File: src/rtl/bcd_pkg.sv
// Shared BCD definitions: digit width, largest legal digit value, and a
// validity check used wherever raw nibbles enter the counter.
package bcd_pkg;

  localparam int BCD_DIGIT_W = 4;

  typedef logic [BCD_DIGIT_W-1:0] bcd_digit_t;

  localparam bcd_digit_t BCD_MAX_DIGIT = 4'd9;

  typedef enum logic {
    DIR_DOWN = 1'b0,
    DIR_UP   = 1'b1
  } dir_e;

  function automatic logic digit_valid(input bcd_digit_t digit);
    return digit <= BCD_MAX_DIGIT;
  endfunction

endpackage

File: src/rtl/bcd_digit_step.sv
// One BCD digit of the counter chain: applies a +1/-1 step when step_in is
// set and reports a carry/borrow to the next more significant digit.
module bcd_digit_step
  import bcd_pkg::*;
(
  input  bcd_digit_t digit,
  input  logic       step_in,
  input  logic       up,
  output bcd_digit_t next_digit,
  output logic       step_out
);

  // NOTE: defaults first so every path assigns both outputs; no latch inferred.
  always_comb begin
    next_digit = digit;
    step_out   = 1'b0;
    if (step_in) begin
      if (dir_e'(up) == DIR_UP) begin
        // ">=" also steers an illegal nibble back to 0 instead of counting on.
        if (digit >= BCD_MAX_DIGIT) begin
          next_digit = '0;
          step_out   = 1'b1;
        end else begin
          next_digit = digit + 4'd1;
        end
      end else begin
        if (digit == '0) begin
          next_digit = BCD_MAX_DIGIT;
          step_out   = 1'b1;
        end else begin
          next_digit = digit - 4'd1;
        end
      end
    end
  end

endmodule

File: src/rtl/bcd_updown_counter.sv
// N-digit BCD up/down counter with clear, validated parallel load and
// either wrap-around or saturation at the terminal count.
module bcd_updown_counter
  import bcd_pkg::*;
#(
  parameter int N_DIGITS = 4,
  parameter int SATURATE = 0
) (
  input  logic                            i_clk,
  input  logic                            i_reset,
  input  logic                            i_clear,
  input  logic                            i_load,
  input  logic [N_DIGITS*BCD_DIGIT_W-1:0] i_load_val,
  input  logic                            i_en,
  input  logic                            i_up,
  output logic [N_DIGITS*BCD_DIGIT_W-1:0] o_count,
  output logic                            o_wrap,
  output logic                            o_sat,
  output logic                            o_load_err
);

  localparam int W = N_DIGITS * BCD_DIGIT_W;

  logic [W-1:0]      count_q;
  logic [W-1:0]      count_next;
  logic [N_DIGITS:0] step;
  logic              wrap_q;
  logic              load_err_q;
  logic              load_ok;
  logic              at_max;
  logic              at_min;

  // Step chain: digit 0 steps on enable, digit k steps on the ripple from k-1.
  assign step[0] = i_en;

  for (genvar g = 0; g < N_DIGITS; g++) begin : g_digit
    bcd_digit_step u_step (
      .digit     (count_q[g*BCD_DIGIT_W +: BCD_DIGIT_W]),
      .step_in   (step[g]),
      .up        (i_up),
      .next_digit(count_next[g*BCD_DIGIT_W +: BCD_DIGIT_W]),
      .step_out  (step[g+1])
    );
  end

  always_comb begin
    load_ok = 1'b1;
    at_max  = 1'b1;
    for (int i = 0; i < N_DIGITS; i++) begin
      if (!digit_valid(i_load_val[i*BCD_DIGIT_W +: BCD_DIGIT_W])) load_ok = 1'b0;
      if (count_q[i*BCD_DIGIT_W +: BCD_DIGIT_W] != BCD_MAX_DIGIT) at_max = 1'b0;
    end
  end

  assign at_min = (count_q == '0);

  // NOTE: sequential state uses non-blocking assignments only.
  always_ff @(posedge i_clk or posedge i_reset) begin
    if (i_reset) begin
      count_q    <= '0;
      wrap_q     <= 1'b0;
      load_err_q <= 1'b0;
    end else begin
      wrap_q     <= 1'b0;
      load_err_q <= 1'b0;
      if (i_clear) begin
        count_q <= '0;
      end else if (i_load) begin
        if (load_ok) count_q    <= i_load_val;
        else         load_err_q <= 1'b1;
      end else if (i_en) begin
        // Carry/borrow out of the top digit means the terminal count was reached.
        if (!step[N_DIGITS]) begin
          count_q <= count_next;
        end else if (SATURATE == 0) begin
          count_q <= count_next;
          wrap_q  <= 1'b1;
        end
      end
    end
  end

  assign o_count    = count_q;
  assign o_wrap     = wrap_q;
  assign o_load_err = load_err_q;
  assign o_sat      = (SATURATE != 0) && (i_up ? at_max : at_min);

endmodule

File: config.mk
export PLATFORM = ihp-sg13g2
export DESIGN_NAME = bcd_updown_counter
export DESIGN_NICKNAME = d
export VERILOG_FILES = /design/src/rtl/bcd_pkg.sv /design/src/rtl/bcd_digit_step.sv /design/src/rtl/bcd_updown_counter.sv
export SDC_FILE = /design/constraint.sdc
export NUM_CORES = 1
export LEC_CHECK = 0
export BUFFER_PORTS_ARGS = -buffer_cell sg13g2_buf_2
export CAP_MARGIN = 20
export CORE_ASPECT_RATIO = 0.75
export CORE_MARGIN = 20
export CORE_UTILIZATION = 56
export CTS_BUF_LIST = sg13g2_buf_16
export CTS_CLUSTER_DIAMETER = 60
export DETAILED_ROUTE_END_ITERATION = 10
export PLACE_DENSITY = 0.81
export SLEW_MARGIN = 25
export SYNTH_ARGS = -nofsm -noshare
export SYNTH_HDL_FRONTEND = slang
export SYNTH_SLANG_ARGS = --single-unit
File: constraint.sdc
create_clock -name i_clk -period 1.4 [get_ports i_clk]
set_input_delay 0.14 -clock i_clk [delete_from_list [all_inputs] [get_ports i_clk]]
set_output_delay 0.14 -clock i_clk [all_outputs]
set_load 0.01 [all_outputs]
Word-level counts from Yosys, hierarchy flattened
Cells that the tools add are included.

cells by class
  add/sub/neg operators = 8
  order comparisons = 8
  muxes and demuxes = 46
  equal/unequal tests = 1
  reductions and logical operators = 12

operators with widths
  operator               count
  $mux W16               4
  $mux W4                15
  $mux W1                27
  $add A4 B1 Y4 const B  4
  $ge A4 B4 Y1 const B   4
  $le A4 B4 Y1 const B   4
  $logic_not A4 Y1       4
  $sub A4 B1 Y4 const B  4
  $reduce_bool A3 Y1     4
  $reduce_and A3 Y1      3
  $ne A3 B2 Y1 const B   1
  $reduce_and A2 Y1      1

storage, ports and cells
  bits in registers = 18
  bits of input ports = 22
  output and inout bits = 19
  word-level logic and storage cells = 81

Longest topological paths before layout
Gate-level depths: netlist of run 1.

  word-level depth = 11
  mapped depth = 7
  gate-level depth less buffers = 5

Hierarchy
From an unflattened synthesis of run 1, not the netlist that was laid out.

second synthesis, totals
  cells, all modules = 239
  area, all modules = 3162.1 um^2

modules (own cells, without submodules)
  module                                   instances  seq. area each (um^2)  cells an instance  area each (um^2)
  bcd_updown_counter                       1          881.8                  103                1821.7
  bcd_digit_step at g_digit[1].u_step ...  3          0.0                    33                 319.2
  bcd_digit_step at g_digit[0].u_step      1          0.0                    37                 382.8

Worst setup path after synthesis of run 1
Ideal clock, no wire load.

  path type = register to register
  start = register count_q[9] (netlist: o_count[9])
  end = register count_q[13] (netlist: o_count[13])
  clock period less this slack = 1.167 ns
  path buffers = 1
  setup slack = 0.233 ns
  library setup time = 0.123 ns
  data arrival time = 1.045 ns
  cell stages (with the launch flop) = 7
  required time = 1.277 ns
  path through = dfrbpq_1 buf_8 or2_1 nor4_1 a21oi_1 o21ai_1 mux2_1

between the ends
  cells in the longest elaborated chain, start to end = 6
  elaborated cells on any way between the ends = 8
  those cells by class = order compare: 1; mux: 4; reduce/logical: 3

RTL lines
  item                                                     line                                        source
  start: declaration                                       bcd_updown_counter.sv:24                    logic [W-1:0] count_q;
  start signal: assignment                                 bcd_updown_counter.sv:69                    if (load_ok) count_q <= i_load_val;
  start signal: assignment                                 bcd_updown_counter.sv:74                    count_q <= count_next;
  start signal: assignment                                 bcd_updown_counter.sv:76                    count_q <= count_next;
  $ge A4 B4 Y1 / $logic_not A4 Y1 (equally long branches)  bcd_digit_step.sv:20, bcd_digit_step.sv:27
  $mux W1 (on tied branches)                               bcd_digit_step.sv:20, bcd_digit_step.sv:27
  $mux W1 *                                                bcd_digit_step.sv:18                        if (dir_e'(up) == DIR_UP) begin
  $mux W1 *                                                bcd_digit_step.sv:17                        if (step_in) begin
  $reduce_bool A3 Y1 (no line) *                           --
  $reduce_and A3 Y1 (no line) *                            --

Mark *: on every way between the ends. The rest lies on a longest branch, timed or not.
A chain may end at the register's enable or synchronous reset.

Final worst setup path of run 1
  start = register count_q[6] (netlist: o_count[6])
  end = register count_q[13] (netlist: o_count[13])

between the ends
  cells in the longest elaborated chain, start to end = 7
  elaborated cells on any way between the ends = 9
  those cells by class = order compare: 1; mux: 5; reduce/logical: 3

RTL lines
  item                                                     line
  $ge A4 B4 Y1 / $logic_not A4 Y1 (equally long branches)  bcd_digit_step.sv:20, bcd_digit_step.sv:27
  $mux W1 (on tied branches)                               bcd_digit_step.sv:20, bcd_digit_step.sv:27
  $mux W1 *                                                bcd_digit_step.sv:18
  $mux W1 * (2 in a row)                                   bcd_digit_step.sv:17
  $reduce_bool A3 Y1 (no line) *                           --
  $reduce_and A3 Y1 (no line) *                            --

Marked as above.

==> out/metrics.sh, run 1 <==
POST_SYNTH_AND_OR_NAND_NOR_AREA_FRACTION=0.314
SYN2LAYOUT_AREA_GROWTH_PCT=20.0
POSTCTSRESIZEDCELLS=0
CLK_PIN_SLEW_WORST_SETUP_HOLD_PATHS_NS=0.02
OUTCOME='finished clean'
CLK_LATENCY_NS=0.13
ROUTED_LENGTH_ON_METAL2_UM=3560
POWER.INTERNAL_uW=1520
FINALHOLDWORSTSLACK_NS=0.232
WL_METAL3_UM=2970
TRITONCTS='built'
ANTENNA_LEFT=0
SYNTH_TOP_CELL_AREA_SHARE=0.292
POST-PLACE-CELLS=280
REGTOREGENDPOINT='o_count[13]'
MIN_PERIOD_NS=1.29
FIN_SKEW_NS=0.00110
ROUTED-WL-METAL4_UM=221
ROUTED-VIA-COUNT=1807
REG2REG_SLACK_NS=0.11
DRT_DRC_VIOLATIONS_LEFT=0
PRE_CTS_SLACK_NS=0.142
DRIVE_GT1_FRAC=0.178
SLEW_HEADROOM=0.875
DIE_AREA_MM2=0.0129
INITIAL_DRC_COUNT=95
MUXSHAREOFSYNTHAREA=0.0847
SYNTH_CELL_TYPE_COUNT=33
SYNTH_WARNINGS=1
SYNTH_FF_TYPE='sg13g2_dfrbpq_1'
NUMPORTBUFFERS=39
POST-SYNTH-TOP-AREA-CELL='sg13g2_dfrbpq_1'
GRT_ANTENNA_BEFORE_REPAIR=0
CRIT_ARRIVAL_NS=1.31
HPWL_UM=5280
GPL.FINAL_WEIGHTED_CONGESTION=0.501
TOTAL_POWER_uW=2010
SYNTH_SEQUENTIAL_AREA_RATIO=0.292
CTS-BUFFERS-INSERTED=5
TIMING.FINAL.CRIT_SHARE=0.924
POSTROUTEWIRELENGTH_UM=6760
DRV_FANOUT=0
CTS.SINK_COUNT=18
CTS-ROOT-BUF='sg13g2_buf_16'
POWER.SEQUENTIAL.FRACTION=0.410
P_LEAK_uW=0.113
WORSTHOLDSTART='i_clear'
NUM_TAP_CELLS=0
CRITPATHKIND='reg2reg'
FP.COREAREA_MM2=0.00511
HOLD_PATH_DEPTH=2
FILL_CELLS=269
CLOCKPOWERSHARE=0.347
TIGHTESTPINTRANSITION_NS=0.315
SYNTH_FP_NETS=250
TIMING.CRITICAL_PATH.REQUIRED_NS=1.41
STD_CELL_ROWS=16
CP_MAX_FO=6
WIRE_LENGTH_OF_THE_FIRST_GLOBAL_ROUTING_PASS_UM=11000
POSTSYNTHCELLCOUNT=228
SYNTHMOSTINSTANTIATEDCELL='sg13g2_a21oi_1'
FINALMAXSLEWVIOLATIONS=0
TIMING.RR.START='o_count[6]'
YS_FF_LATCH=18
HTREE_NUM_LEVELS=2
LAYOUT_SETUP_WS_NS=0.106
TOP_ROUTING_LAYER_USED='Metal5'
POST_SYNTHESIS_INSTANCE_AREA_MM2=0.00302
GR_OVERFLOW_TOTAL=0
CRIT_PATH_START_KIND='flop'
YS_TOP_CELLS_BY_AREA='sg13g2_dfrbpq_1 29%, sg13g2_mux2_1 7.8%, sg13g2_a21oi_1 6.0%, sg13g2_o21ai_1 5.1%, sg13g2_nor4_1 5.0%'
PWR_DENSITY_CELL_mW_PER_MM2=555
INITIAL_CORE_UTIL=0.591
POWER.SWITCHING_uW=485
FMAXACHIEVABLE_GHz=0.773
DIE_HEIGHT_UM=104
SETUP-TNS-FINAL_NS=0
WORST_IR_DROP_VDD_mV=6.18
MAX-CLOCK-PATH-BUFFERS=2
COMPOUND_GATE_FRACTION_OF_SYNTH_AREA=0.175
GRT_START_MAX_NET_PINS=9
MAX_CAP_VIOLATIONS=0
PWR-SHARE-COMB=0.243
ROUTE.DETAILED.VIAS_PER_INST=6.30
NUMBER_OF_I_O_PINS=41
ANTENNA_CELLS=0
TIMING.FINAL.HOLD_VIOLATIONS=0
DRT-PASS1-ITER-COUNT=4
GRT.TOTAL_USAGE=0.0726
P_SW_FRAC=0.241
WL_PER_CELL_UM=23.6
CTS_SETUP_BUFFERS=0
FIRST_GLOBAL_VIAS=1884
XOR_XNOR_FRACTION_OF_SYNTH_AREA=0.0337
SYNTHESIZED_AREA_DIVIDED_BY_SYNTHESIZED_CELL_COUNT_UM2=13.2
POSTCTSHOLDBUFS=0
INSTANCES_NO_FILL=287
HOLD_ENDPOINT='o_count[3]'
R2R_CELLS=4
CHIPWIDTH_UM=125
NUMNETS_FINAL=309
YS_TOP_CELLS_BY_COUNT='20 x sg13g2_a21oi_1, 18 x sg13g2_dfrbpq_1, 18 x sg13g2_nand2_1, 18 x sg13g2_nor2_1, 17 x sg13g2_o21ai_1'
COMBINATIONAL_FAMILY_WITH_THE_MOST_AREA_AFTER_SYNTHESIS='simple AND/OR/NAND/NOR gates'
FINALSETUPVIOLCOUNT=0
HOLD_PATH_CLASS='in2reg'
END_KIND='flop'
SETUP_REPAIR_AFTER_GLOBAL_ROUTING_MISSED_ITS_MARGIN='false'
## routing by layer
metal	track usage	vias up
Metal5	0	-
Metal4	0	2
Metal3	0.113	55
Metal2	0.188	819
Metal1	-	931
## state kept, by name, summed over array words and instances, names as in the netlist
register,cells
o_count,16
o_wrap,1
o_load_err,1
## through the flow
stage          utilization  area (µm²)
6_report             0.709        3620
5_1_grt              0.709        3620
4_1_cts              0.709        3620
3_5_place_dp         0.663        3390
3_3_place_gp         0.663        3390
2_1_floorplan            -        3020
## how the worst max path moves through the flow
stage                           start  slack (ns)           to
after floorplan            o_count[9]        0.23  o_count[13]
after global placement           i_up        0.17  o_count[14]
after detailed placement         i_up        0.14  o_count[12]
after CTS                 o_count[11]        0.12  o_count[13]
after global routing       o_count[9]        0.02  o_count[13]
final                      o_count[6]        0.11  o_count[13]
## critical path: stages (launching register included)
cell	delay (ns)
sg13g2_dfrbpq_1	0.22
sg13g2_nor4_2	0.24
sg13g2_a21oi_1	0.17
sg13g2_o21ai_1	0.31
sg13g2_mux2_1	0.23
## area by class of cell
type,instances,area (µm²),share of cell area
multi-input combinational,177,1840,0.507
sequential,18,882,0.243
timing repair buffer,71,590,0.163
clock buffer,5,227,0.0626
inverter,13,70.8,0.0195
clock inverter,2,10.9,0.00300
tie,1,7.26,0.00200
## placed cells by master, fill, tap and decap left out, types with 2 or more instances in the layout
cell type / instances
sg13g2_a21o_1: 3
sg13g2_a21oi_1: 20
sg13g2_a221oi_1: 7
sg13g2_a22oi_1: 5
sg13g2_and2_1: 11
sg13g2_buf_1: 30
sg13g2_buf_16: 5
sg13g2_buf_2: 41
sg13g2_dfrbpq_1: 18
sg13g2_inv_1: 15
sg13g2_mux2_1: 13
sg13g2_nand2_1: 18
sg13g2_nand2b_1: 5
sg13g2_nand3_1: 4
sg13g2_nand3b_1: 2
sg13g2_nand4_1: 2
sg13g2_nor2_1: 18
sg13g2_nor2b_1: 6
sg13g2_nor3_1: 12
sg13g2_nor4_1: 14
sg13g2_o21ai_1: 17
sg13g2_or2_1: 6
sg13g2_xnor2_1: 4
sg13g2_xor2_1: 3
## power by group through the flow
stage | Sequential [µW] | Clock, µW | Combinational, µW
final | 824 | 698 | 488
after CTS | 823 | 703 | 487
after detailed placement | 827 | 0 | 481
after global placement | 826 | 0 | 470
after floorplan | 834 | 0 | 347
after global routing | 832 | 727 | 540
## logic make-up after synthesis
kind of cell	Yosys count
other	1
xor gates and xnor gates	7
buffers and inverters	32
and+or+nand+nor	104
DFF	18
muxes	14
AOI/OAI and AO/OA	52
Note: power is estimated with default switching activity, not from simulation.
==> run 2, diff against run 1 <==
--- a/config.mk
+++ b/config.mk
@@ -7,13 +7,12 @@
 export LEC_CHECK = 0
 export BUFFER_PORTS_ARGS = -buffer_cell sg13g2_buf_2
 export CAP_MARGIN = 20
-export CORE_ASPECT_RATIO = 0.75
 export CORE_MARGIN = 20
-export CORE_UTILIZATION = 56
+export CORE_UTILIZATION = 61
 export CTS_BUF_LIST = sg13g2_buf_16
 export CTS_CLUSTER_DIAMETER = 60
 export DETAILED_ROUTE_END_ITERATION = 10
-export PLACE_DENSITY = 0.81
+export PLACE_DENSITY = 0.88
 export SLEW_MARGIN = 25
 export SYNTH_ARGS = -nofsm -noshare
 export SYNTH_HDL_FRONTEND = slang
==> constraint.sdc (replaced) <==
create_clock -name i_clk -period 1.5 [get_ports i_clk]
set_input_delay 0.15 -clock i_clk [delete_from_list [all_inputs] [get_ports i_clk]]
set_output_delay 0.15 -clock i_clk [all_outputs]
set_load 0.01 [all_outputs]
==> out/metrics.sh, run 2 (synthesis gave the netlist of run 1 again) <==
HOLD_ENDPOINT='o_count[4]'
NUMNETS_FINAL=307  # -0.65%
CRIT_ARRIVAL_NS=1.31  # about the same
MOST-COMMON-LAYOUT-CELLS='39 x sg13g2_buf_2, 30 x sg13g2_buf_1, 20 x sg13g2_a21oi_1'
TRITONCTS='built'
FIN_SKEW_NS=0.00132  # +0.000222 ns
CLK_PIN_SLEW_WORST_SETUP_HOLD_PATHS_NS=0.02  # about the same
GRT.TOTAL_USAGE=0.0805  # +0.00789
CTS_SETUP_BUFFERS=0  # unchanged
WL_PER_CELL_UM=24.1  # +2.5%
DRT_DRC_VIOLATIONS_LEFT=0  # unchanged
MIN_PERIOD_NS=1.30  # +0.00776 ns
P_LEAK_uW=0.0792  # -30%
DIE_HEIGHT_UM=110  # +6.5%
FINALSETUPVIOLCOUNT=0  # unchanged
POST-PLACE-CELLS=278  # -0.71%
PRE_CTS_SLACK_NS=0.211  # +0.0684 ns
FP.COREAREA_MM2=0.00450  # -12%
DRV_FANOUT=0  # unchanged
FILL_CELLS=202  # -25%
LAYOUT_SETUP_WS_NS=0.198  # +0.0922 ns
WIRE_LENGTH_OF_THE_FIRST_GLOBAL_ROUTING_PASS_UM=11000  # -0.20%
POSTCTSRESIZEDCELLS=0  # unchanged
INITIAL_DRC_COUNT=105  # +11%
HOLD_PATH_DEPTH=2  # unchanged
END_KIND='flop'
SETUP_REPAIR_AFTER_GLOBAL_ROUTING_MISSED_ITS_MARGIN='false'
HOLD_PATH_CLASS='in2reg'
CP_MAX_FO=6  # unchanged
NUMBER_OF_I_O_PINS=41  # unchanged
TIMING.CRITICAL_PATH.REQUIRED_NS=1.51  # +0.10 ns
CTS-ROOT-BUF='sg13g2_buf_16'
ROUTE.DETAILED.VIAS_PER_INST=6.43  # +2.2%
DRT-PASS1-ITER-COUNT=4  # unchanged
HPWL_UM=5450  # +3.1%
GRT_ANTENNA_BEFORE_REPAIR=0  # unchanged
CTS-BUFFERS-INSERTED=5  # unchanged
CHIPWIDTH_UM=110  # -12%
INSTANCES_NO_FILL=285  # -0.70%
TIGHTESTPINTRANSITION_NS=0.301  # -0.0139 ns
MOST_COMMON_CELL_AFTER_LAYOUT_FILL_AND_TAPS_ASIDE='sg13g2_buf_2'
SEQ_AREA_UM2=882  # unchanged
STD_CELL_ROWS=17  # +1
FIRST_GLOBAL_VIAS=1793  # -4.8%
INITIAL_CORE_UTIL=0.670  # +0.0795
MAX-CLOCK-PATH-BUFFERS=2  # unchanged
SETUP-TNS-FINAL_NS=0  # unchanged
WORSTHOLDSTART='i_clear'
WORST_IR_DROP_VDD_mV=3.04  # -51%
SLEW_HEADROOM=0.880  # +0.00555
DIE_AREA_MM2=0.0122  # -5.8%
SYN2LAYOUT_AREA_GROWTH_PCT=19.4
NUM_TAP_CELLS=0  # unchanged
ANTENNA_LEFT=0  # unchanged
ANTENNA_CELLS=0  # unchanged
CLK_LATENCY_NS=0.13  # about the same
GR_OVERFLOW_TOTAL=0  # unchanged
POSTCTSHOLDBUFS=0  # unchanged
FMAXACHIEVABLE_GHz=0.768  # -0.60%
TIMING.FINAL.CRIT_SHARE=0.868  # -0.0564
NUMPORTBUFFERS=39  # unchanged
MAX_CAP_VIOLATIONS=0  # unchanged
CRIT_PATH_START_KIND='flop'
AREA_OF_THE_MULTI_INPUT_GATES_MM2=0.00184  # unchanged
CTS.SINK_COUNT=18  # unchanged
ROUTED-VIA-COUNT=1833  # +1.4%
REG2REG_SLACK_NS=0.20  # +0.09 ns
CRITPATHKIND='reg2reg'
PWR_DENSITY_CELL_mW_PER_MM2=523  # -5.8%
FINALMAXSLEWVIOLATIONS=0  # unchanged
R2R_CELLS=6  # +2
GPL.FINAL_WEIGHTED_CONGESTION=0.517  # +3.3%
HTREE_NUM_LEVELS=2  # unchanged
POSTLAYOUTCOREUTIL=0.801  # +0.0914
TIMING.RR.START='o_count[6]'
GRT_START_MAX_NET_PINS=9  # unchanged
LARGEST_REGISTER_FF_COUNT=16  # unchanged
DRIVE_GT1_FRAC=0.172  # -0.00577
REGTOREGENDPOINT='o_count[12]'
TIMING.FINAL.HOLD_VIOLATIONS=0  # unchanged
POSTROUTEWIRELENGTH_UM=6880  # +1.8%
OUTCOME='finished clean'
-- run 2: critical path, stage by stage (launching register included) --
cell	delay [ns]
sg13g2_dfrbpq_1	0.21
sg13g2_buf_1	0.15
sg13g2_nor3_1	0.10
sg13g2_nor3_1	0.12
sg13g2_a21oi_1	0.08
sg13g2_o21ai_1	0.29
sg13g2_mux2_1	0.23
-- run 2: worst max-delay path by stage --
stage                start           to  slack, ns  cells past startpoint
6_report        o_count[6]  o_count[12]       0.20                      6
5_1_grt        o_count[10]  o_count[12]       0.11                      5
4_1_cts         o_count[6]  o_count[12]       0.21                      6
3_5_place_dp          i_up  o_count[12]       0.21                      7
3_3_place_gp          i_up  o_count[15]       0.25                      7
2_1_floorplan   o_count[9]  o_count[13]       0.33                      6
-- run 2: layout make-up --
type,instances,area share
clock inverter,2,0.00302
timing repair buffer,69,0.159
multi-input combinational,177,0.509
clock buffer,5,0.0629
inverter,13,0.0196
tie,1,0.00201
sequential,18,0.245
-- run 2: metal layers --
layer | vias to the layer above | routed length (µm) | track usage
Metal1 | 932 | - | -
Metal5 | - | 0 | 0
Metal2 | 813 | 3490 | 0.220
Metal4 | 0 | 484 | 0.000786
Metal3 | 88 | 2900 | 0.115
-- run 2: metrics by stage --
step                      instance area, µm²  hold WS, ns  total power [µW]
after global routing                    3610        0.208              1960
final                                   3610        0.214              1880
after CTS                               3610        0.203              1880
after detailed placement                3370        0.348              1220
after global placement                  3370        0.343              1200
after floorplan                         3020        0.291              1100
-- run 2: power by group --
part	switching, µW	total, µW	internal (µW)
Sequential	49.2	774	725
Combinational	242	450	208
Clock	171	660	488
Total	463	1880	1420
